## config.mk

```make
export PLATFORM = asap7
export DESIGN_NAME = lsu_ctrl_flat
export DESIGN_NICKNAME = d
export VERILOG_FILES = /design/src/rtl/lsu_pkg.sv /design/src/rtl/lsu_ctrl_if.sv /design/src/rtl/lsu_align.sv /design/src/rtl/lsu_ctrl.sv /design/src/flat_wrapper.sv
export SDC_FILE = /design/constraint.sdc
export NUM_CORES = 1
export LEC_CHECK = 0
export BUFFER_PORTS_ARGS = -buffer_cell BUFx2_ASAP7_75t_R
export CAP_MARGIN = 20
export CORE_MARGIN = 0.75
export CORE_UTILIZATION = 45
export CORNER = WC
export DETAILED_ROUTE_END_ITERATION = 8
export HOLD_SLACK_MARGIN = 10.0
export PLACE_DENSITY_LB_ADDON = 0.05
export SLEW_MARGIN = 15
export SYNTH_ARGS = -nofsm -noshare
export SYNTH_HDL_FRONTEND = slang
export SYNTH_SLANG_ARGS = --single-unit
```

## constraint.sdc

```tcl
# times in ps, capacitances in fF
create_clock -name clk -period 650 [get_ports clk]
set_clock_uncertainty 15 [all_clocks]
set_input_delay 65 -clock clk [delete_from_list [all_inputs] [get_ports clk]]
set_output_delay 65 -clock clk [all_outputs]
set_load 1 [all_outputs]
```

## src/rtl/lsu_pkg.sv

```systemverilog
// lsu_pkg: shared encodings for the load/store unit.
// Operation codes, FSM states, byte-enable patterns.
package lsu_pkg;

  localparam logic [2:0] LD_LB  = 3'd0;
  localparam logic [2:0] LD_LH  = 3'd1;
  localparam logic [2:0] LD_LW  = 3'd2;
  localparam logic [2:0] LD_LBU = 3'd4;
  localparam logic [2:0] LD_LHU = 3'd5;

  localparam logic [1:0] ST_SB = 2'd0;
  localparam logic [1:0] ST_SH = 2'd1;
  localparam logic [1:0] ST_SW = 2'd2;

  localparam logic [3:0] BE_B0  = 4'b0001;
  localparam logic [3:0] BE_LO  = 4'b0011;
  localparam logic [3:0] BE_HI  = 4'b1100;
  localparam logic [3:0] BE_ALL = 4'b1111;

  typedef enum logic [1:0] {
    S_IDLE,
    S_REQ,
    S_WAIT,
    S_DONE
  } lsu_state_e;

  typedef enum logic [1:0] {
    SZ_B,
    SZ_H,
    SZ_W
  } lsu_size_e;

  // Unlisted load codes fall back to a full word.
  function automatic lsu_size_e ld_size(
    input logic [2:0] op
  );
    case (op)
      LD_LB, LD_LBU: return SZ_B;
      LD_LH, LD_LHU: return SZ_H;
      LD_LW:         return SZ_W;
      default:       return SZ_W;
    endcase
  endfunction

  // Code 3 stores a full word.
  function automatic lsu_size_e st_size(
    input logic [1:0] op
  );
    case (op)
      ST_SB:   return SZ_B;
      ST_SH:   return SZ_H;
      ST_SW:   return SZ_W;
      default: return SZ_W;
    endcase
  endfunction

endpackage

```

## src/rtl/lsu_ctrl_if.sv

```systemverilog
// lsu_ctrl_if: data-memory bus between LSU and memory.
// Request/grant plus read-response channel.
interface lsu_ctrl_if #(
  parameter int ADDR_W = 32
) ();

  logic              bus_req;
  logic              bus_we;
  logic [ADDR_W-1:0] bus_addr;
  logic [31:0]       bus_wdata;
  logic [3:0]        bus_be;
  logic              bus_gnt;
  logic              bus_rvalid;
  logic [31:0]       bus_rdata;

  modport master (
    output bus_req,
    output bus_we,
    output bus_addr,
    output bus_wdata,
    output bus_be,
    input  bus_gnt,
    input  bus_rvalid,
    input  bus_rdata
  );

  modport slave (
    input  bus_req,
    input  bus_we,
    input  bus_addr,
    input  bus_wdata,
    input  bus_be,
    output bus_gnt,
    output bus_rvalid,
    output bus_rdata
  );

endinterface

```

## src/rtl/lsu_align.sv

```systemverilog
// lsu_align: byte-lane steering, load extension and
// alignment check. Purely combinational.
module lsu_align
  import lsu_pkg::*;
(
  input  logic        mem_rw,
  input  logic [2:0]  load_op,
  input  logic [1:0]  write_op,
  input  logic [1:0]  off,
  input  logic [31:0] wdata,
  input  logic [31:0] rword,
  output logic [3:0]  be,
  output logic [31:0] wrep,
  output logic [31:0] ldata,
  output logic        misalign
);

  lsu_size_e   sz;
  lsu_size_e   ssz;
  logic [31:0] shifted;
  logic [7:0]  lb;
  logic [15:0] lh;

  // Access size and the alignment fault it implies.
  always_comb begin
    ssz = st_size(write_op);
    sz  = mem_rw ? ssz : ld_size(load_op);
    misalign = 1'b0;
    unique case (sz)
      SZ_H:    misalign = off[0];
      SZ_W:    misalign = |off;
      default: misalign = 1'b0;
    endcase
  end

  // Store lanes: enables follow the offset, data is replicated.
  always_comb begin
    be   = BE_ALL;
    wrep = wdata;
    unique case (ssz)
      SZ_B: begin
        be   = BE_B0 << off;
        wrep = {4{wdata[7:0]}};
      end
      SZ_H: begin
        be   = off[1] ? BE_HI : BE_LO;
        wrep = {2{wdata[15:0]}};
      end
      default: begin
        be   = BE_ALL;
        wrep = wdata;
      end
    endcase
  end

  // Load extract then sign or zero extend.
  always_comb begin
    shifted = rword >> {off, 3'b000};
    lb      = shifted[7:0];
    lh      = off[1] ? rword[31:16] : rword[15:0];
    ldata   = rword;
    unique case (load_op)
      LD_LB:   ldata = {{24{lb[7]}}, lb};
      LD_LH:   ldata = {{16{lh[15]}}, lh};
      LD_LBU:  ldata = {24'd0, lb};
      LD_LHU:  ldata = {16'd0, lh};
      default: ldata = rword;
    endcase
  end

endmodule

```

## src/rtl/lsu_ctrl.sv

```systemverilog
// lsu_ctrl: load/store unit FSM driving the data bus.
// Stalls the core until each access completes.
module lsu_ctrl
  import lsu_pkg::*;
#(
  parameter int ADDR_W = 32
) (
  input  logic              clk,
  input  logic              rst,
  input  logic              req_valid,
  output logic              req_ready,
  input  logic              mem_rw,
  input  logic [2:0]        load_op,
  input  logic [1:0]        write_op,
  input  logic [ADDR_W-1:0] addr,
  input  logic [31:0]       wdata,
  output logic [31:0]       rdata,
  output logic              done,
  output logic              misalign,
  output logic              stall,
  lsu_ctrl_if.master        bus
);

  lsu_state_e        state_q, state_d;
  logic              mem_rw_q, mem_rw_d;
  logic [2:0]        load_op_q, load_op_d;
  logic [1:0]        write_op_q, write_op_d;
  logic [1:0]        off_q, off_d;
  logic [31:0]       rdata_q, rdata_d;
  logic              done_q, done_d;
  logic              mis_q, mis_d;
  logic              bus_req_q, bus_req_d;
  logic              bus_we_q, bus_we_d;
  logic [ADDR_W-1:0] bus_addr_q, bus_addr_d;
  logic [31:0]       bus_wdata_q, bus_wdata_d;
  logic [3:0]        bus_be_q, bus_be_d;

  logic        idle;
  logic        al_rw;
  logic [2:0]  al_lop;
  logic [1:0]  al_wop;
  logic [1:0]  al_off;
  logic [3:0]  al_be;
  logic [31:0] al_wrep;
  logic [31:0] al_ldata;
  logic        al_mis;

  assign idle = (state_q == S_IDLE);

  // Aligner sees live inputs at accept, latched op afterwards.
  always_comb begin
    al_rw  = idle ? mem_rw   : mem_rw_q;
    al_lop = idle ? load_op  : load_op_q;
    al_wop = idle ? write_op : write_op_q;
    al_off = idle ? addr[1:0] : off_q;
  end

  lsu_align u_align (
    .mem_rw   (al_rw),
    .load_op  (al_lop),
    .write_op (al_wop),
    .off      (al_off),
    .wdata    (wdata),
    .rword    (bus.bus_rdata),
    .be       (al_be),
    .wrep     (al_wrep),
    .ldata    (al_ldata),
    .misalign (al_mis)
  );

  // Next-state and next-output decode.
  always_comb begin
    state_d     = state_q;
    mem_rw_d    = mem_rw_q;
    load_op_d   = load_op_q;
    write_op_d  = write_op_q;
    off_d       = off_q;
    rdata_d     = rdata_q;
    done_d      = 1'b0;
    mis_d       = 1'b0;
    bus_req_d   = bus_req_q;
    bus_we_d    = bus_we_q;
    bus_addr_d  = bus_addr_q;
    bus_wdata_d = bus_wdata_q;
    bus_be_d    = bus_be_q;
    unique case (state_q)
      S_IDLE: begin
        if (req_valid) begin
          mem_rw_d   = mem_rw;
          load_op_d  = load_op;
          write_op_d = write_op;
          off_d      = addr[1:0];
          if (al_mis) begin
            state_d = S_DONE;
            done_d  = 1'b1;
            mis_d   = 1'b1;
          end else begin
            state_d     = S_REQ;
            bus_req_d   = 1'b1;
            bus_we_d    = mem_rw;
            bus_addr_d  = {addr[ADDR_W-1:2], 2'b00};
            bus_wdata_d = al_wrep;
            bus_be_d    = mem_rw ? al_be : BE_ALL;
          end
        end
      end
      S_REQ: begin
        if (bus.bus_gnt) begin
          bus_req_d = 1'b0;
          bus_we_d  = 1'b0;
          if (mem_rw_q) begin
            state_d = S_DONE;
            done_d  = 1'b1;
          end else begin
            state_d = S_WAIT;
          end
        end
      end
      S_WAIT: begin
        if (bus.bus_rvalid) begin
          rdata_d = al_ldata;
          state_d = S_DONE;
          done_d  = 1'b1;
        end
      end
      default: begin
        state_d = S_IDLE;
      end
    endcase
  end

  // State and registered outputs; reset drops bus_req at once.
  always_ff @(posedge clk or posedge rst) begin
    if (rst) begin
      state_q     <= S_IDLE;
      mem_rw_q    <= 1'b0;
      load_op_q   <= 3'd0;
      write_op_q  <= 2'd0;
      off_q       <= 2'd0;
      rdata_q     <= 32'd0;
      done_q      <= 1'b0;
      mis_q       <= 1'b0;
      bus_req_q   <= 1'b0;
      bus_we_q    <= 1'b0;
      bus_addr_q  <= '0;
      bus_wdata_q <= 32'd0;
      bus_be_q    <= 4'd0;
    end else begin
      state_q     <= state_d;
      mem_rw_q    <= mem_rw_d;
      load_op_q   <= load_op_d;
      write_op_q  <= write_op_d;
      off_q       <= off_d;
      rdata_q     <= rdata_d;
      done_q      <= done_d;
      mis_q       <= mis_d;
      bus_req_q   <= bus_req_d;
      bus_we_q    <= bus_we_d;
      bus_addr_q  <= bus_addr_d;
      bus_wdata_q <= bus_wdata_d;
      bus_be_q    <= bus_be_d;
    end
  end

  assign req_ready     = idle;
  assign stall         = (state_q == S_REQ) ||
                         (state_q == S_WAIT) ||
                         (idle && req_valid);
  assign rdata         = rdata_q;
  assign done          = done_q;
  assign misalign      = mis_q;
  assign bus.bus_req   = bus_req_q;
  assign bus.bus_we    = bus_we_q;
  assign bus.bus_addr  = bus_addr_q;
  assign bus.bus_wdata = bus_wdata_q;
  assign bus.bus_be    = bus_be_q;

endmodule

```

## src/flat_wrapper.sv

```systemverilog
// flat-port wrapper written by rule: the top's interface ports become plain ports
module lsu_ctrl_flat import lsu_pkg::*;
#(
  parameter int ADDR_W = 32
)
  (clk, rst, req_valid, req_ready, mem_rw, load_op, write_op, addr, wdata, rdata, done, misalign, stall, bus_bus_req, bus_bus_we, bus_bus_addr, bus_bus_wdata, bus_bus_be, bus_bus_gnt, bus_bus_rvalid, bus_bus_rdata);
  lsu_ctrl_if #(.ADDR_W(ADDR_W)) bus_i ();
  input  logic clk;
  input  logic rst;
  input  logic req_valid;
  output logic req_ready;
  input  logic mem_rw;
  input  logic [2:0] load_op;
  input  logic [1:0] write_op;
  input  logic [ADDR_W-1:0] addr;
  input  logic [31:0] wdata;
  output logic [31:0] rdata;
  output logic done;
  output logic misalign;
  output logic stall;
  output wire logic [$bits(bus_i.bus_req)-1:0] bus_bus_req;
  output wire logic [$bits(bus_i.bus_we)-1:0] bus_bus_we;
  output wire logic [$bits(bus_i.bus_addr)-1:0] bus_bus_addr;
  output wire logic [$bits(bus_i.bus_wdata)-1:0] bus_bus_wdata;
  output wire logic [$bits(bus_i.bus_be)-1:0] bus_bus_be;
  input wire logic [$bits(bus_i.bus_gnt)-1:0] bus_bus_gnt;
  input wire logic [$bits(bus_i.bus_rvalid)-1:0] bus_bus_rvalid;
  input wire logic [$bits(bus_i.bus_rdata)-1:0] bus_bus_rdata;
  assign bus_bus_req = bus_i.bus_req;
  assign bus_bus_we = bus_i.bus_we;
  assign bus_bus_addr = bus_i.bus_addr;
  assign bus_bus_wdata = bus_i.bus_wdata;
  assign bus_bus_be = bus_i.bus_be;
  assign bus_i.bus_gnt = bus_bus_gnt;
  assign bus_i.bus_rvalid = bus_bus_rvalid;
  assign bus_i.bus_rdata = bus_bus_rdata;
  lsu_ctrl #(.ADDR_W(ADDR_W)) u_core (.clk(clk), .rst(rst), .req_valid(req_valid), .req_ready(req_ready), .mem_rw(mem_rw), .load_op(load_op), .write_op(write_op), .addr(addr), .wdata(wdata), .rdata(rdata), .done(done), .misalign(misalign), .stall(stall), .bus(bus_i));
endmodule
```

## asap7_excerpts/config.mk

```make
# Excerpt of asap7/config.mk
# A value set with ?= is a default, which the design's own settings replace.
export DONT_USE_CELLS          = *x1p*_ASAP7* *xp*_ASAP7*
export DONT_USE_CELLS          += SDF* ICG*
export IO_PLACER_H             ?= M4
export IO_PLACER_V             ?= M5
export PLACE_DENSITY ?= 0.60
export MIN_ROUTING_LAYER       ?= M2
export MIN_CLK_ROUTING_LAYER   ?= M4
export MAX_ROUTING_LAYER       ?= M7
```

## asap7_excerpts/tech.lef

```lef
# Excerpt of asap7/lef/asap7_tech_1x_201209.lef
LAYER M1
  TYPE ROUTING ;
  DIRECTION VERTICAL ;
  PITCH 0.036 ;
  WIDTH 0.018 ;
END M1
LAYER M2
  TYPE ROUTING ;
  DIRECTION HORIZONTAL ;
  WIDTH 0.018 ;
  PITCH 0.045 0.036 ;
END M2
LAYER M3
  TYPE ROUTING ;
  DIRECTION VERTICAL ;
  PITCH 0.036 ;
  WIDTH 0.018 ;
END M3
LAYER M4
  TYPE ROUTING ;
  DIRECTION HORIZONTAL ;
  PITCH 0.048 ;
  WIDTH 0.024 ;
END M4
LAYER M5
  TYPE ROUTING ;
  DIRECTION VERTICAL ;
  PITCH 0.048 ;
  WIDTH 0.024 ;
END M5
LAYER M6
  TYPE ROUTING ;
  DIRECTION HORIZONTAL ;
  PITCH 0.064 ;
  WIDTH 0.032 ;
END M6
LAYER M7
  TYPE ROUTING ;
  DIRECTION VERTICAL ;
  PITCH 0.064 ;
  WIDTH 0.032 ;
  TYPE ROUTING ;
  DIRECTION VERTICAL ;
END M7
# Excerpt of asap7/lef/asap7sc7p5t_28_R_1x_220121a.lef
SITE asap7sc7p5t
  CLASS CORE ;
  SIZE 0.054 BY 0.270 ;
END asap7sc7p5t
```

## asap7_excerpts/setRC.tcl

```tcl
# Excerpt of asap7/setRC.tcl
# kohm/um and fF/um, for estimates until the routed wires are extracted.
set_layer_rc -layer M2 -resistance 4.62311E-02 -capacitance 1.84542E-01
set_layer_rc -layer M3 -resistance 3.63251E-02 -capacitance 1.53955E-01
set_layer_rc -layer M4 -resistance 2.03083E-02 -capacitance 1.89434E-01
set_layer_rc -layer M5 -resistance 1.93005E-02 -capacitance 1.71593E-01
set_layer_rc -layer M6 -resistance 1.18619E-02 -capacitance 1.76146E-01
set_layer_rc -layer M7 -resistance 1.25311E-02 -capacitance 1.47030E-01
set_wire_rc -signal -resistance 3.23151E-02 -capacitance 1.73323E-01
set_wire_rc -clock -resistance 5.13971E-02 -capacitance 1.44549E-01
```

## asap7_excerpts/cells.lib

```liberty
/* Parts of the Liberty data used for synthesis and timing (excerpt, values as in the source).
   Cells: for some kinds of gate, the type with the most total area after synthesis (run 1). Some
   cells of the worst setup path after synthesis (run 1) are included. Delay tables are given for
   some arcs of that path. The other tables are samples, cut to their first index points. Units and
   nominal conditions, the same in each file, are given once. Everything else is left out. */
/* asap7/lib/NLDM/asap7sc7p5t_AO_RVT_SS_nldm_211120.lib.gz */
library (asap7sc7p5t_AO_RVT_SS_nldm_211120) {
  delay_model : table_lookup;
  capacitive_load_unit (1,ff);
  leakage_power_unit : "1pW";
  time_unit : "1ps";
  voltage_unit : "1V";
  nom_temperature : 100;
  nom_voltage : 0.63;
  operating_conditions (PVT_0P63V_100C) {
    process : 1;
    temperature : 100;
    voltage : 0.63;
  }
  cell (AO21x1_ASAP7_75t_R) {
    area : 0.08748;
    leakage_power () {
      value : 1595.57;
    }
    pin (Y) {
      direction : output;
      function : "(A1 * A2) + (B)";
    }
    pin (A1) {
      direction : input;
      capacitance : 0.514506;
    }
    pin (A2) {
      direction : input;
      capacitance : 0.528252;
    }
    pin (B) {
      direction : input;
      capacitance : 0.529141;
    }
  }
}
/* asap7/lib/NLDM/asap7sc7p5t_INVBUF_RVT_SS_nldm_220122.lib.gz */
library (asap7sc7p5t_INVBUF_RVT_SS_nldm_211120) {
  cell (INVx1_ASAP7_75t_R) {
    area : 0.04374;
    leakage_power () {
      value : 707.158;
    }
    pin (Y) {
      direction : output;
      function : "!A";
    }
    pin (A) {
      direction : input;
      capacitance : 0.578766;
    }
  }
}
/* asap7/lib/NLDM/asap7sc7p5t_OA_RVT_SS_nldm_211120.lib.gz */
library (asap7sc7p5t_OA_RVT_SS_nldm_211120) {
  cell (OA21x2_ASAP7_75t_R) {
    area : 0.10206;
    leakage_power () {
      value : 2495.68;
    }
    pin (Y) {
      direction : output;
      function : "(A1 * B) + (A2 * B)";
    }
    pin (A1) {
      direction : input;
      capacitance : 0.513005;
    }
    pin (A2) {
      direction : input;
      capacitance : 0.542924;
    }
    pin (B) {
      direction : input;
      capacitance : 0.531608;
    }
  }
}
/* asap7/lib/NLDM/asap7sc7p5t_SEQ_RVT_SS_nldm_220123.lib */
library (asap7sc7p5t_SEQ_RVT_SS_nldm_220123) {
  lu_table_template (delay_template_7x7) {
    variable_1 : input_net_transition;
    variable_2 : total_output_net_capacitance;
  }
  power_lut_template (passive_power_template_7x1) {
    variable_1 : input_transition_time;
  }
  cell (DFFASRHQNx1_ASAP7_75t_R) {
    area : 0.37908;
    leakage_power () {
      value : 4004.39;
    }
    pin (QN) {
      direction : output;
      function : "IQN";
      timing () {
        related_pin : "CLK";
        timing_sense : non_unate;
        timing_type : rising_edge;
        cell_fall (delay_template_7x7) {
          index_1 ("5, 10, 20, 40, 80, 160, 320");
          index_2 ("0.72, 1.44, 2.88, 5.76, 11.52, 23.04, 46.08");
          values ( \
            "80.3453, 89.6984, 103.894, 124.444, 157.11, 215.258, 327.35", \
            "82.1774, 91.5516, 105.75, 126.286, 158.988, 217.08, 329.112", \
            "85.879, 95.2297, 109.433, 129.978, 162.66, 220.817, 332.963", \
            "92.7843, 102.134, 116.347, 136.878, 169.595, 227.733, 339.94", \
            "103.8, 113.186, 127.4, 147.952, 180.674, 238.76, 350.848", \
            "119.48, 128.851, 143.06, 163.615, 196.357, 254.443, 366.515", \
            "141.763, 151.05, 165.217, 185.76, 218.484, 276.574, 388.898" \
          );
        }
      }
    }
    pin (CLK) {
      direction : input;
      capacitance : 0.433982;
      internal_power () {
        when : "(!D * !RESETN * !SETN * !QN)";
        rise_power (passive_power_template_7x1) {
          index_1 ("5, 10, 20");
          values ( \
            "0.212268, 0.210696, 0.208206" \
          );
        }
      }
    }
    pin (D) {
      direction : input;
      capacitance : 0.527811;
    }
    pin (RESETN) {
      direction : input;
      capacitance : 0.704025;
    }
    pin (SETN) {
      direction : input;
      capacitance : 1.02641;
    }
    ff (IQN,IQNN) {
      clear : "!SETN";
      clocked_on : "CLK";
      next_state : "!D";
      preset : "!RESETN";
    }
  }
}
/* asap7/lib/NLDM/asap7sc7p5t_SIMPLE_RVT_SS_nldm_211120.lib.gz */
library (asap7sc7p5t_SIMPLE_RVT_SS_nldm_211120) {
  lu_table_template (delay_template_7x7_x1) {
    variable_1 : input_net_transition;
    variable_2 : total_output_net_capacitance;
  }
  cell (NAND2x2_ASAP7_75t_R) {
    area : 0.1458;
    pin (Y) {
      direction : output;
      function : "(!A) + (!B)";
      timing () {
        related_pin : "B";
        timing_sense : negative_unate;
        timing_type : combinational;
        cell_rise (delay_template_7x7_x1) {
          index_1 ("5, 10, 20, 40, 80, 160, 320");
          index_2 ("1.44, 2.88, 5.76, 11.52, 23.04, 46.08, 92.16");
          values ( \
            "12.5531, 17.464, 26.9056, 45.491, 82.4488, 156.264, 303.832", \
            "14.2328, 19.1879, 28.5666, 47.2106, 84.1938, 158.037, 305.62", \
            "17.7064, 22.496, 32.0957, 50.7864, 87.796, 161.614, 309.143", \
            "23.2688, 29.5775, 39.4848, 58.0699, 95.0399, 168.9, 316.62", \
            "31.0298, 39.5017, 52.8463, 73.075, 109.878, 183.916, 331.318", \
            "41.5587, 53.3511, 71.7059, 99.4374, 140.659, 214.052, 361.348", \
            "56.8336, 72.1431, 97.1598, 135.037, 192.07, 276.073, 422.826" \
          );
        }
      }
    }
    pin (A) {
      direction : input;
      capacitance : 1.79122;
    }
    pin (B) {
      direction : input;
      capacitance : 1.91095;
    }
  }
}
```

Use of the excerpt's cells after synthesis (run 1)
Cells by type: DFFASRHQNx1 (count 112, area 42.457 µm²); OA21x2 (count 86, area 8.777 µm²); INVx1 (count 117, area 5.118 µm²); AO21x1 (count 57, area 4.986 µm²); NAND2x2 (count 1, area 0.146 µm²); types not in the excerpt (31) (count 311, area 31.405 µm²); total (count 684, area 92.889 µm²).

Slew, load and delay along the worst setup path after synthesis (run 1)
No wires, ideal clock.

Path kind: flip-flop to flip-flop. Clock arrival at the launching flip-flop: 0.0 ps.

Arcs: DFFASRHQNx1 (timing arc CLK->QN, edge in and out rise->fall, input transition 0.0 ps, fanout 8, output load 5.42 fF, cell delay 120.1 ps); NAND2x2 (timing arc B->Y, edge in and out fall->rise, input transition 83.8 ps, fanout 6, output load 4.73 fF, cell delay 48.9 ps); INVx2 (timing arc A->Y, edge in and out rise->fall, input transition 56.9 ps, fanout 6, output load 3.13 fF, cell delay 27.3 ps); OR3x1 (timing arc C->Y, edge in and out fall->fall, input transition 28.7 ps, fanout 2, output load 1.49 fF, cell delay 53.7 ps); AND5x1 (timing arc C->Y, edge in and out fall->fall, input transition 27.4 ps, fanout 1, output load 0.42 fF, cell delay 37.9 ps); AO33x2 (timing arc A3->Y, edge in and out fall->fall, input transition 11.6 ps, fanout 5, output load 4.56 fF, cell delay 77.5 ps); BUFx6f (timing arc A->Y, edge in and out fall->fall, input transition 40.4 ps, fanout 10, output load 9.99 fF, cell delay 43.3 ps); BUFx12f (timing arc A->Y, edge in and out fall->fall, input transition 24.4 ps, fanout 10, output load 8.06 fF, cell delay 32.0 ps); OA21x2 (timing arc A2->Y, edge in and out fall->fall, input transition 15.0 ps, fanout 1, output load 1.06 fF, cell delay 37.5 ps); AOI21x1 (timing arc B->Y, edge in and out fall->rise, input transition 16.2 ps, fanout 1, output load 0.53 fF, cell delay 17.0 ps).

Data arrival time: 495.3 ps. Data required time: 598.1 ps. Path slack: 102.9 ps.

==> flow_metrics.env, run 1 <==
export IMPL_worst_pin_slew_ps=213
export IMPL_setup_violations_final=0
export IMPL_synth_area_leaders="DFFASRHQNx1, OA21x2, INVx1"
export IMPL_yosys_area_top_type="DFFASRHQNx1"
export IMPL_cp_start_kind="flop"
export IMPL_fp_dieH_um=15.9
export IMPL_fin_crit_sh=0.968
export IMPL_leakage_nw=1170
export IMPL_vias_per_cell=6.62
export IMPL_grt_first_pass_wirelength_mm=3.67
export IMPL_clock_sinks=112
export IMPL_grt_usage=0.114
export IMPL_synth_area_sq_um=92.9
export IMPL_cts_tree="built"
export IMPL_antenna_cells=0
export IMPL_grt_pass1_vias=7472
export IMPL_design_area_sq_um=125
export IMPL_path_max_fanout=24
export IMPL_nets=1229
export IMPL_synth_most_common_cell="INVx1"
export IMPL_crit_type="flop to flop"
export IMPL_hold_viol_final=0
export IMPL_cp_required_ps=709
export IMPL_hold_slack_ps=12.7
export IMPL_io_pins=213
export IMPL_placed_area_sq_um=114
export IMPL_clk_pin_slew_ps=50
export IMPL_async_reset_ff_frac=1.00
export IMPL_synth_ff_type="DFFASRHQNx1"
export IMPL_die_x_um=15.9
export IMPL_start_util=0.462
export IMPL_synth_seq_cells=112
export IMPL_drt_iter0_drc=201
export IMPL_clock_latency_ps=100
export IMPL_drive_gt1_frac=0.467
export IMPL_ys_types=36
export IMPL_drtPass1Iterations=4
export IMPL_wl_per_cell_um=1.94
export IMPL_clock_tree_root_cell="BUFx4"
export IMPL_peakVddDrop_mv=2.36
export IMPL_ys_top_cells_by_count="INVx1, DFFASRHQNx1, OA21x2"
export IMPL_ys_seq_area_frac=0.457
export IMPL_cts_buffer_depth=2
export IMPL_drc=0
export IMPL_synth_warnings=1
export IMPL_grt_setup_unrepaired="false"
export IMPL_outcome="completed"
export IMPL_arrival_ps=689
export IMPL_postRouteAntennaNets=0
export IMPL_coreArea_sq_um=201
export IMPL_setup_tns_ps=0
export IMPL_postSynthCellCount=684
export IMPL_finalWorstSetupSlack_ps=20.8
export IMPL_rows=52
export IMPL_fin_util=0.621
export IMPL_power_density_mw_per_mm2=8300
export IMPL_grt_overflow_total=0
export IMPL_grt_max_degree=57
export IMPL_wl_mm=2.39
export IMPL_finalMaxSlewViolations=0
export IMPL_numCtsBuffers=9
export IMPL_hold_path_class="primary input to asynchronous set/reset pin"
export IMPL_crit_path_end_kind="flop"
export IMPL_drv_cap=0
export IMPL_cts_max_level=3
export IMPL_max_freq_mhz=1590
export IMPL_min_period_ps=629
export IMPL_fillers=1198
export IMPL_place_hpwl_mm=1.71
export IMPL_die_area_sq_um=252
export IMPL_portBuffers=210
export IMPL_cts_resized=0
export IMPL_syn_avg_cell_area_sq_um=0.136
export IMPL_dp_slack_ps=37.4
export IMPL_area_growth_pct=34.3
export IMPL_synth_top_cell_area_share=0.457
export IMPL_slew_headroom=0.334
export IMPL_via_count=8154
export IMPL_gp_congestion=0.566
## metal layers
metal / GRT usage / share of wire / up-vias / wire, um
M4: 0.0270 / 0.11 / 136 / 255
M3: 0.218 / 0.46 / 594 / 1100
M5: 0.0357 / 0.047 / 0 / 113
M2: 0.284 / 0.38 / 4369 / 917
M1: - / - / 3055 / -
M7: 0 / 0 / - / 0
M6: 0 / 0 / 0 / 0
## cells by family after synthesis
| family | Yosys count | share of synthesized area |
|---|---|---|
| flops | 112 | 0.457 |
| compound gates | 213 | 0.254 |
| other cells | 2 | 0.000942 |
| simple gates | 192 | 0.186 |
| buf+inv | 165 | 0.102 |
## worst max-delay path, cell delays in order (launching register included)
cell,delay (ps)
DFFASRHQNx1,113
NAND2x2,32
BUFx3,66
OR2x2,60
AND5x1,63
AO33x2,61
BUFx3,74
OR2x2,68
OA21x2,41
## repair_timing
action                                 CTS  global route
setup buffers                            0             0
hold buffers                           120            10
endpoints found under the hold margin  138            10
## area by class of cell
class	count	area, sq um	share of cell area
flip-flops and latches	112	42.5	0.340
multi-input cells	405	40.9	0.328
repair buffers	362	26.6	0.213
inverters	118	5.22	0.0418
tie cells	114	4.99	0.0400
well taps	104	3.03	0.0243
clock buffers	9	0.919	0.00736
clock inverters	7	0.671	0.00538
## state kept, by name (all words and copies together) (netlist names)
signal and flops:
u_core.bus.bus_we 1, u_core.state_q 2, u_core.done 1, u_core.bus.bus_addr 30, u_core.bus.bus_req 1, u_core.bus.bus_be 4, u_core.off_q 2, u_core.misalign 1
u_core.write_op_q 2, u_core.rdata 32, u_core.mem_rw_q 1, u_core.load_op_q 3, u_core.bus.bus_wdata 32
## final timing paths
check                                       start                        to  slack [ps]  cells after the start
worst max-delay path            u_core.state_q[1]  u_core.bus.bus_wdata[12]          21                      8
worst min-delay path                          rst   u_core.bus.bus_addr[11]          13                      3
worst max register to register  u_core.state_q[1]  u_core.bus.bus_wdata[12]          21                      8
worst min register to register   u_core.rdata[19]          u_core.rdata[19]          67                      1
max in group asynchronous                     rst  u_core.bus.bus_wdata[23]         438                      4
min in group clk                bus_bus_rdata[16]          u_core.rdata[16]          14                      4
## report_power, final
| group | total, mW | switching [mW] | internal, mW |
|---|---|---|---|
| Sequential | 0.322 | 0.0393 | 0.283 |
| Combinational | 0.632 | 0.320 | 0.311 |
| Clock | 0.0816 | 0.0566 | 0.0250 |
| Total | 1.04 | 0.416 | 0.619 |
## metrics by stage
stage	total power, mW	std cells
final	1.04	1231
after global routing	1.08	1231
after CTS	1.04	1221
after detailed placement	0.935	1085
after global placement	0.932	1085
after floorplan	0.826	796
## cell usage in the layout, fill, tap and decap left out, types with 3 or more instances in the layout
cell type and count:
AND2x2 35, AND3x1 38, AND4x1 3, AO21x1 57, AO221x1 5, AO222x2 5, AOI21x1 6, AOI22x1 33
BUFx2 352, BUFx3 8, BUFx4 9, DFFASRHQNx1 112, INVx1 116, INVx4 3, NAND2x1 36, NOR2x1 3
OA21x2 86, OA22x2 3, OAI21x1 10, OR2x2 11, OR3x1 52, OR4x1 8, TIEHIx1 112
(Power assumes the default switching activity.)
==> inputs of run 2 (changes only) <==
Settings changed: ABC_AREA from default to 1.
==> run 2 against run 1 <==
Core utilization increased by 1.4 points. Synthesized cell count grew 8.5%. Critical path type unchanged. Setup slack better by 8.1 ps. Highest routed layer unchanged.
==> flow_metrics.env, run 2 <==
export IMPL_slowest_delay_ps=116
export IMPL_hold_viol_final=0
export IMPL_crit_path_end_kind="flop"
export IMPL_fin_crit_sh=0.956
export IMPL_arrival_ps=679
export IMPL_fp_dieH_um=16.3
export IMPL_drive_gt1_frac=0.384
export IMPL_cp_start_kind="flop"
export IMPL_drv_cap=0
export IMPL_vias_per_cell=6.19
export IMPL_clock_sinks=112
export IMPL_grt_pass1_vias=7983
export IMPL_synth_most_common_cell="INVx1"
export IMPL_start_util=0.457
export IMPL_clk_pin_slew_ps=57
export IMPL_dp_slack_ps=43.4
export IMPL_leakage_nw=1270
export IMPL_synth_area_leaders="DFFASRHQNx1, OAI21x1, AOI21x1"
export IMPL_cts_tree="built"
export IMPL_drt_iter0_drc=144
export IMPL_worst_pin_slew_ps=197
export IMPL_drtPass1Iterations=4
export IMPL_die_x_um=16.3
export IMPL_area_growth_pct=38.8
export IMPL_via_count=8429
export IMPL_synth_seq_cells=112
export IMPL_io_pins=213
export IMPL_clock_latency_ps=102
export IMPL_grt_overflow_total=0
export IMPL_antenna_cells=0
export IMPL_cp_required_ps=708
export IMPL_clock_tree_root_cell="BUFx4"
export IMPL_synth_ff_type="DFFASRHQNx1"
export IMPL_final_common_cell="BUFx2"
export IMPL_slew_headroom=0.386
export IMPL_synth_warnings=1
export IMPL_synth_top_cell_area_share=0.431
export IMPL_min_period_ps=621
export IMPL_place_hpwl_mm=1.68
export IMPL_grt_usage=0.110
export IMPL_placed_area_sq_um=121
export IMPL_power_density_mw_per_mm2=7800
export IMPL_postSynthCellCount=742
export IMPL_wl_per_cell_um=1.74
export IMPL_instances_no_fill=1362
export IMPL_dp_cells=1149
export IMPL_design_area_sq_um=137
export IMPL_path_max_fanout=28
export IMPL_hold_path_class="primary input to flop"
export IMPL_rows=54
export IMPL_die_area_sq_um=266
export IMPL_async_reset_ff_frac=1.00
export IMPL_drc=0
export IMPL_max_freq_mhz=1610
export IMPL_numCtsBuffers=9
export IMPL_yosys_area_top_type="DFFASRHQNx1"
export IMPL_crit_chain="BUFx3 > AOI21x1 > INVx1 > NAND2x1 > NOR2x1 > OAI21x1 > NAND2x1 > AOI21x1 > INVx5 > BUFx6f > OAI21x1 > BUFx2"
export IMPL_nets=1356
export IMPL_wl_mm=2.37
export IMPL_gp_congestion=0.553
export IMPL_crit_type="flop to flop"
export IMPL_postRouteAntennaNets=0
export IMPL_slowest_stage="DFFASRHQNx1"
export IMPL_grt_first_pass_wirelength_mm=3.80
export IMPL_ys_top_cells_by_count="INVx1, OAI21x1, DFFASRHQNx1"
export IMPL_cts_max_level=3
export IMPL_hold_slack_ps=13.2
export IMPL_peakVddDrop_mv=4.12
export IMPL_grt_max_degree=65
export IMPL_ys_seq_area_frac=0.431
export IMPL_grt_setup_unrepaired="false"
export IMPL_syn_avg_cell_area_sq_um=0.133
export IMPL_setup_violations_final=0
export IMPL_ys_types=26
export IMPL_cts_buffer_depth=2
export IMPL_synth_area_sq_um=98.6
export IMPL_finalMaxSlewViolations=0
export IMPL_layout_common_cells="BUFx2, INVx1, OAI21x1"
export IMPL_portBuffers=210
export IMPL_finalWorstSetupSlack_ps=28.9
export IMPL_outcome="completed"
export IMPL_coreArea_sq_um=216
export IMPL_setup_tns_ps=0
## run 2: path summary, 6_finish.rpt
check / from / to / slack, ps / cells after the start
worst max-delay path: u_core.state_q[1] / u_core.bus.bus_wdata[31] / 29 / 12
worst min-delay path: addr[7] / u_core.bus.bus_addr[7] / 13 / 5
worst max register to register: u_core.state_q[1] / u_core.bus.bus_wdata[31] / 29 / 12
worst min register to register: u_core.rdata[1] / u_core.rdata[1] / 68 / 1
max in group asynchronous: rst / u_core.bus.bus_we / 412 / 5
min in group asynchronous: rst / u_core.bus.bus_addr[6] / 27 / 4
## run 2: worst max-delay path: cells and delay by family, from the launching register on
family          cells  cell delay (ps)
simple gates        3               88
flops               1              116
buf+inv             5              228
compound gates      4              129
## run 2: repair_timing
action,CTS,global route
hold buffers,193,2
setup buffers,0,0
hold endpoints to repair,153,2
resized for setup,0,5
setup endpoints to repair,0,4
## run 2: per-stage QoR
step,power (mW),utilization
after detailed placement,0.957,0.559
after global routing,1.12,0.635
after floorplan,0.821,-
final,1.07,0.635
after CTS,1.07,0.633
after global placement,0.953,0.559
## run 2: cell type report
| type | instances | area, sq um |
|---|---|---|
| Fill cell | 1236 | 78.8 |
| Multi-Input combinational cell | 409 | 44.8 |
| Sequential cell | 112 | 42.5 |
| Timing Repair Buffer | 427 | 31.8 |
| Inverter | 176 | 7.92 |
| Tie cell | 114 | 4.99 |
| Tap cell | 108 | 3.15 |
| Clock buffer | 10 | 1.12 |
| Clock inverter | 6 | 0.700 |
## run 2: per-layer routing
layer / vias to the layer above / wire length (um) / global-route usage
M1: 3239 / - / -
M2: 4547 / 880 / 0.259
M3: 495 / 1170 / 0.222
M4: 148 / 209 / 0.0269
M5: 0 / 111 / 0.0322
M6: 0 / 0 / 0
M7: - / 0 / 0
## run 2: cell families after synthesis
kind of cell / count (synthesis) / synth area share
other cells: 2 / 0.000887
flops: 112 / 0.431
compound gates: 284 / 0.338
xor+xnor: 1 / 0.00163
buf+inv: 219 / 0.114
simple gates: 124 / 0.115
## run 2: where the power goes
| group | internal [mW] | total (mW) | switching, mW |
|---|---|---|---|
| registers | 0.264 | 0.292 | 0.0276 |
| clock network | 0.0306 | 0.0895 | 0.0588 |
| logic | 0.257 | 0.687 | 0.429 |
| total | 0.552 | 1.07 | 0.515 |
==> inputs of run 3 (changes only) <==
==> constraint.sdc (replaced) <==
# times in ps, capacitances in fF
create_clock -name clk -period 650 [get_ports clk]
set_clock_uncertainty 15 [all_clocks]
set_input_delay 97.5 -clock clk [delete_from_list [all_inputs] [get_ports clk]]
set_output_delay 97.5 -clock clk [all_outputs]
set_load 1 [all_outputs]
==> run 3 against run 2 <==
Hold slack better by 1.3 ps. Die area unchanged. Power shrank 1.3%. Register-to-register slack better by 9 ps. Maximum frequency grew 1.5%. Wire length down 6.2%. Design area down 5.8%. Non-clock buffer count fell by 117. Global-route usage fell by 0.59 points. Setup slack improved by 9.4 ps. First-iteration DRC count down 14%. Largest cell class unchanged.
==> flow_metrics.env, run 3 (synthesis gave the netlist of run 2 again) <==
export IMPL_outcome="completed"
export IMPL_finalPower_mw=1.05
export IMPL_wl_mm=2.22
export IMPL_cp_start_kind="flop"
export IMPL_clk_pin_slew_ps=54
export IMPL_r2r_slack_ps=38
export IMPL_crit_type="flop to flop"
export IMPL_drt_iter0_drc=124
export IMPL_rows=54
export IMPL_cts_tree="built"
export IMPL_coreArea_sq_um=216
export IMPL_r2r_start="u_core.state_q[1]"
export IMPL_fin_util=0.598
export IMPL_wl_m2_um=883
export IMPL_grt_overflow_total=0
export IMPL_arrival_ps=671
export IMPL_io_pins=213
export IMPL_via_count=7768
export IMPL_topRoutingLayerUsed="M5"
export IMPL_grt_pass1_vias=7315
export IMPL_drc=0
export IMPL_design_area_sq_um=129
export IMPL_hold_slack_ps=14.5
export IMPL_layout_common_cells="BUFx2, INVx1, OAI21x1"
export IMPL_drtPass1Iterations=4
export IMPL_peakVddDrop_mv=2.86
export IMPL_wl_per_cell_um=1.78
export IMPL_hold_viol_final=0
export IMPL_leakage_nw=1160
export IMPL_dp_slack_ps=52.3
export IMPL_drive_gt1_frac=0.320
export IMPL_nets=1239
export IMPL_reg2reg_depth=10
export IMPL_cp_startpoint="u_core.state_q[1]"
export IMPL_clock_tree_root_cell="BUFx4"
export IMPL_grt_usage=0.104
export IMPL_finalMaxSlewViolations=0
export IMPL_path_max_fanout=19
export IMPL_clock_sinks=112
export IMPL_final_common_cell="BUFx2"
export IMPL_cts_buffer_depth=2
export IMPL_clock_latency_ps=103
export IMPL_wl_m4_um=180
export IMPL_min_period_ps=612
export IMPL_start_util=0.457
export IMPL_cp_required_ps=710
export IMPL_grt_max_degree=64
export IMPL_postRouteAntennaNets=0
export IMPL_instances_no_fill=1245
export IMPL_crit_path_end_kind="flop"
export IMPL_slew_headroom=0.240
export IMPL_hold_path_class="primary input to flop"
export IMPL_gp_congestion=0.564
export IMPL_portBuffers=210
export IMPL_cts_max_level=3
export IMPL_numCtsBuffers=9
export IMPL_critPathCapture="u_core.bus.bus_wdata[27]"
export IMPL_fp_dieH_um=16.3
export IMPL_antenna_cells=0
export IMPL_die_x_um=16.3
export IMPL_setup_violations_final=0
export IMPL_drv_cap=0
export IMPL_dp_cells=1152
export IMPL_fin_crit_sh=0.941
export IMPL_m3_length_mm=1.05
export IMPL_area_growth_pct=30.9
export IMPL_setup_tns_ps=0
export IMPL_place_hpwl_mm=1.68
export IMPL_placed_area_sq_um=121
export IMPL_max_freq_mhz=1630
export IMPL_cts_setup_buffers=0
export IMPL_grt_first_pass_wirelength_mm=3.56
export IMPL_worst_pin_slew_ps=243
export IMPL_power_density_mw_per_mm2=8170
export IMPL_die_area_sq_um=266
export IMPL_r2r_end="u_core.bus.bus_wdata[27]"
export IMPL_finalWorstSetupSlack_ps=38.3
export IMPL_hp_start="wdata[6]"
export IMPL_grt_setup_unrepaired="false"
export IMPL_vias_per_cell=6.24
[run 3: routing by layer]
layer / GRT usage / up-vias
M1: - / 3005
M2: 0.258 / 4172
M3: 0.200 / 449
M4: 0.0217 / 142
M5: 0.0345 / 0
M6: 0 / 0
M7: 0 / -
[run 3: where the power goes]
| group | internal, mW | switching, mW | total (mW) |
|---|---|---|---|
| combinational | 0.249 | 0.421 | 0.671 |
| sequential | 0.264 | 0.0271 | 0.292 |
| clock | 0.0281 | 0.0632 | 0.0913 |
[run 3: how the worst min path moves through the flow]
stage	slack (ps)	end	cells past startpoint
after CTS	11	u_core.bus.bus_wdata[6]	3
final	15	u_core.bus.bus_wdata[6]	3
after global placement	68	u_core.rdata[4]	1
after floorplan	65	u_core.rdata[0]	1
after detailed placement	68	u_core.rdata[3]	1
after global routing	11	u_core.bus.bus_wdata[6]	3
[run 3: critical path, stage by stage (launching register included)]
cell	delay, ps
DFFASRHQNx1	107
BUFx2	77
AOI21x1	33
AOI21x1	48
BUFx2	94
NAND2x1	26
BUFx3	56
NOR2x1	37
AOI221x1	27
BUFx2	41
OAI21x1	17
[run 3: area by class of cell]
cell class,instances,area (sq um)
clock buffers,9,0.919
tie cells,114,4.99
multi-input cells,409,44.8
fillers,1275,86.7
clock inverters,7,1.66
flip-flops and latches,112,42.5
well taps,108,3.15
inverters,176,7.90
repair buffers,310,23.1
[run 3: timing repair]
action	in CTS	in global routing
hold endpoints to repair	73	2
gates resized for setup	0	0
hold buffers	73	2
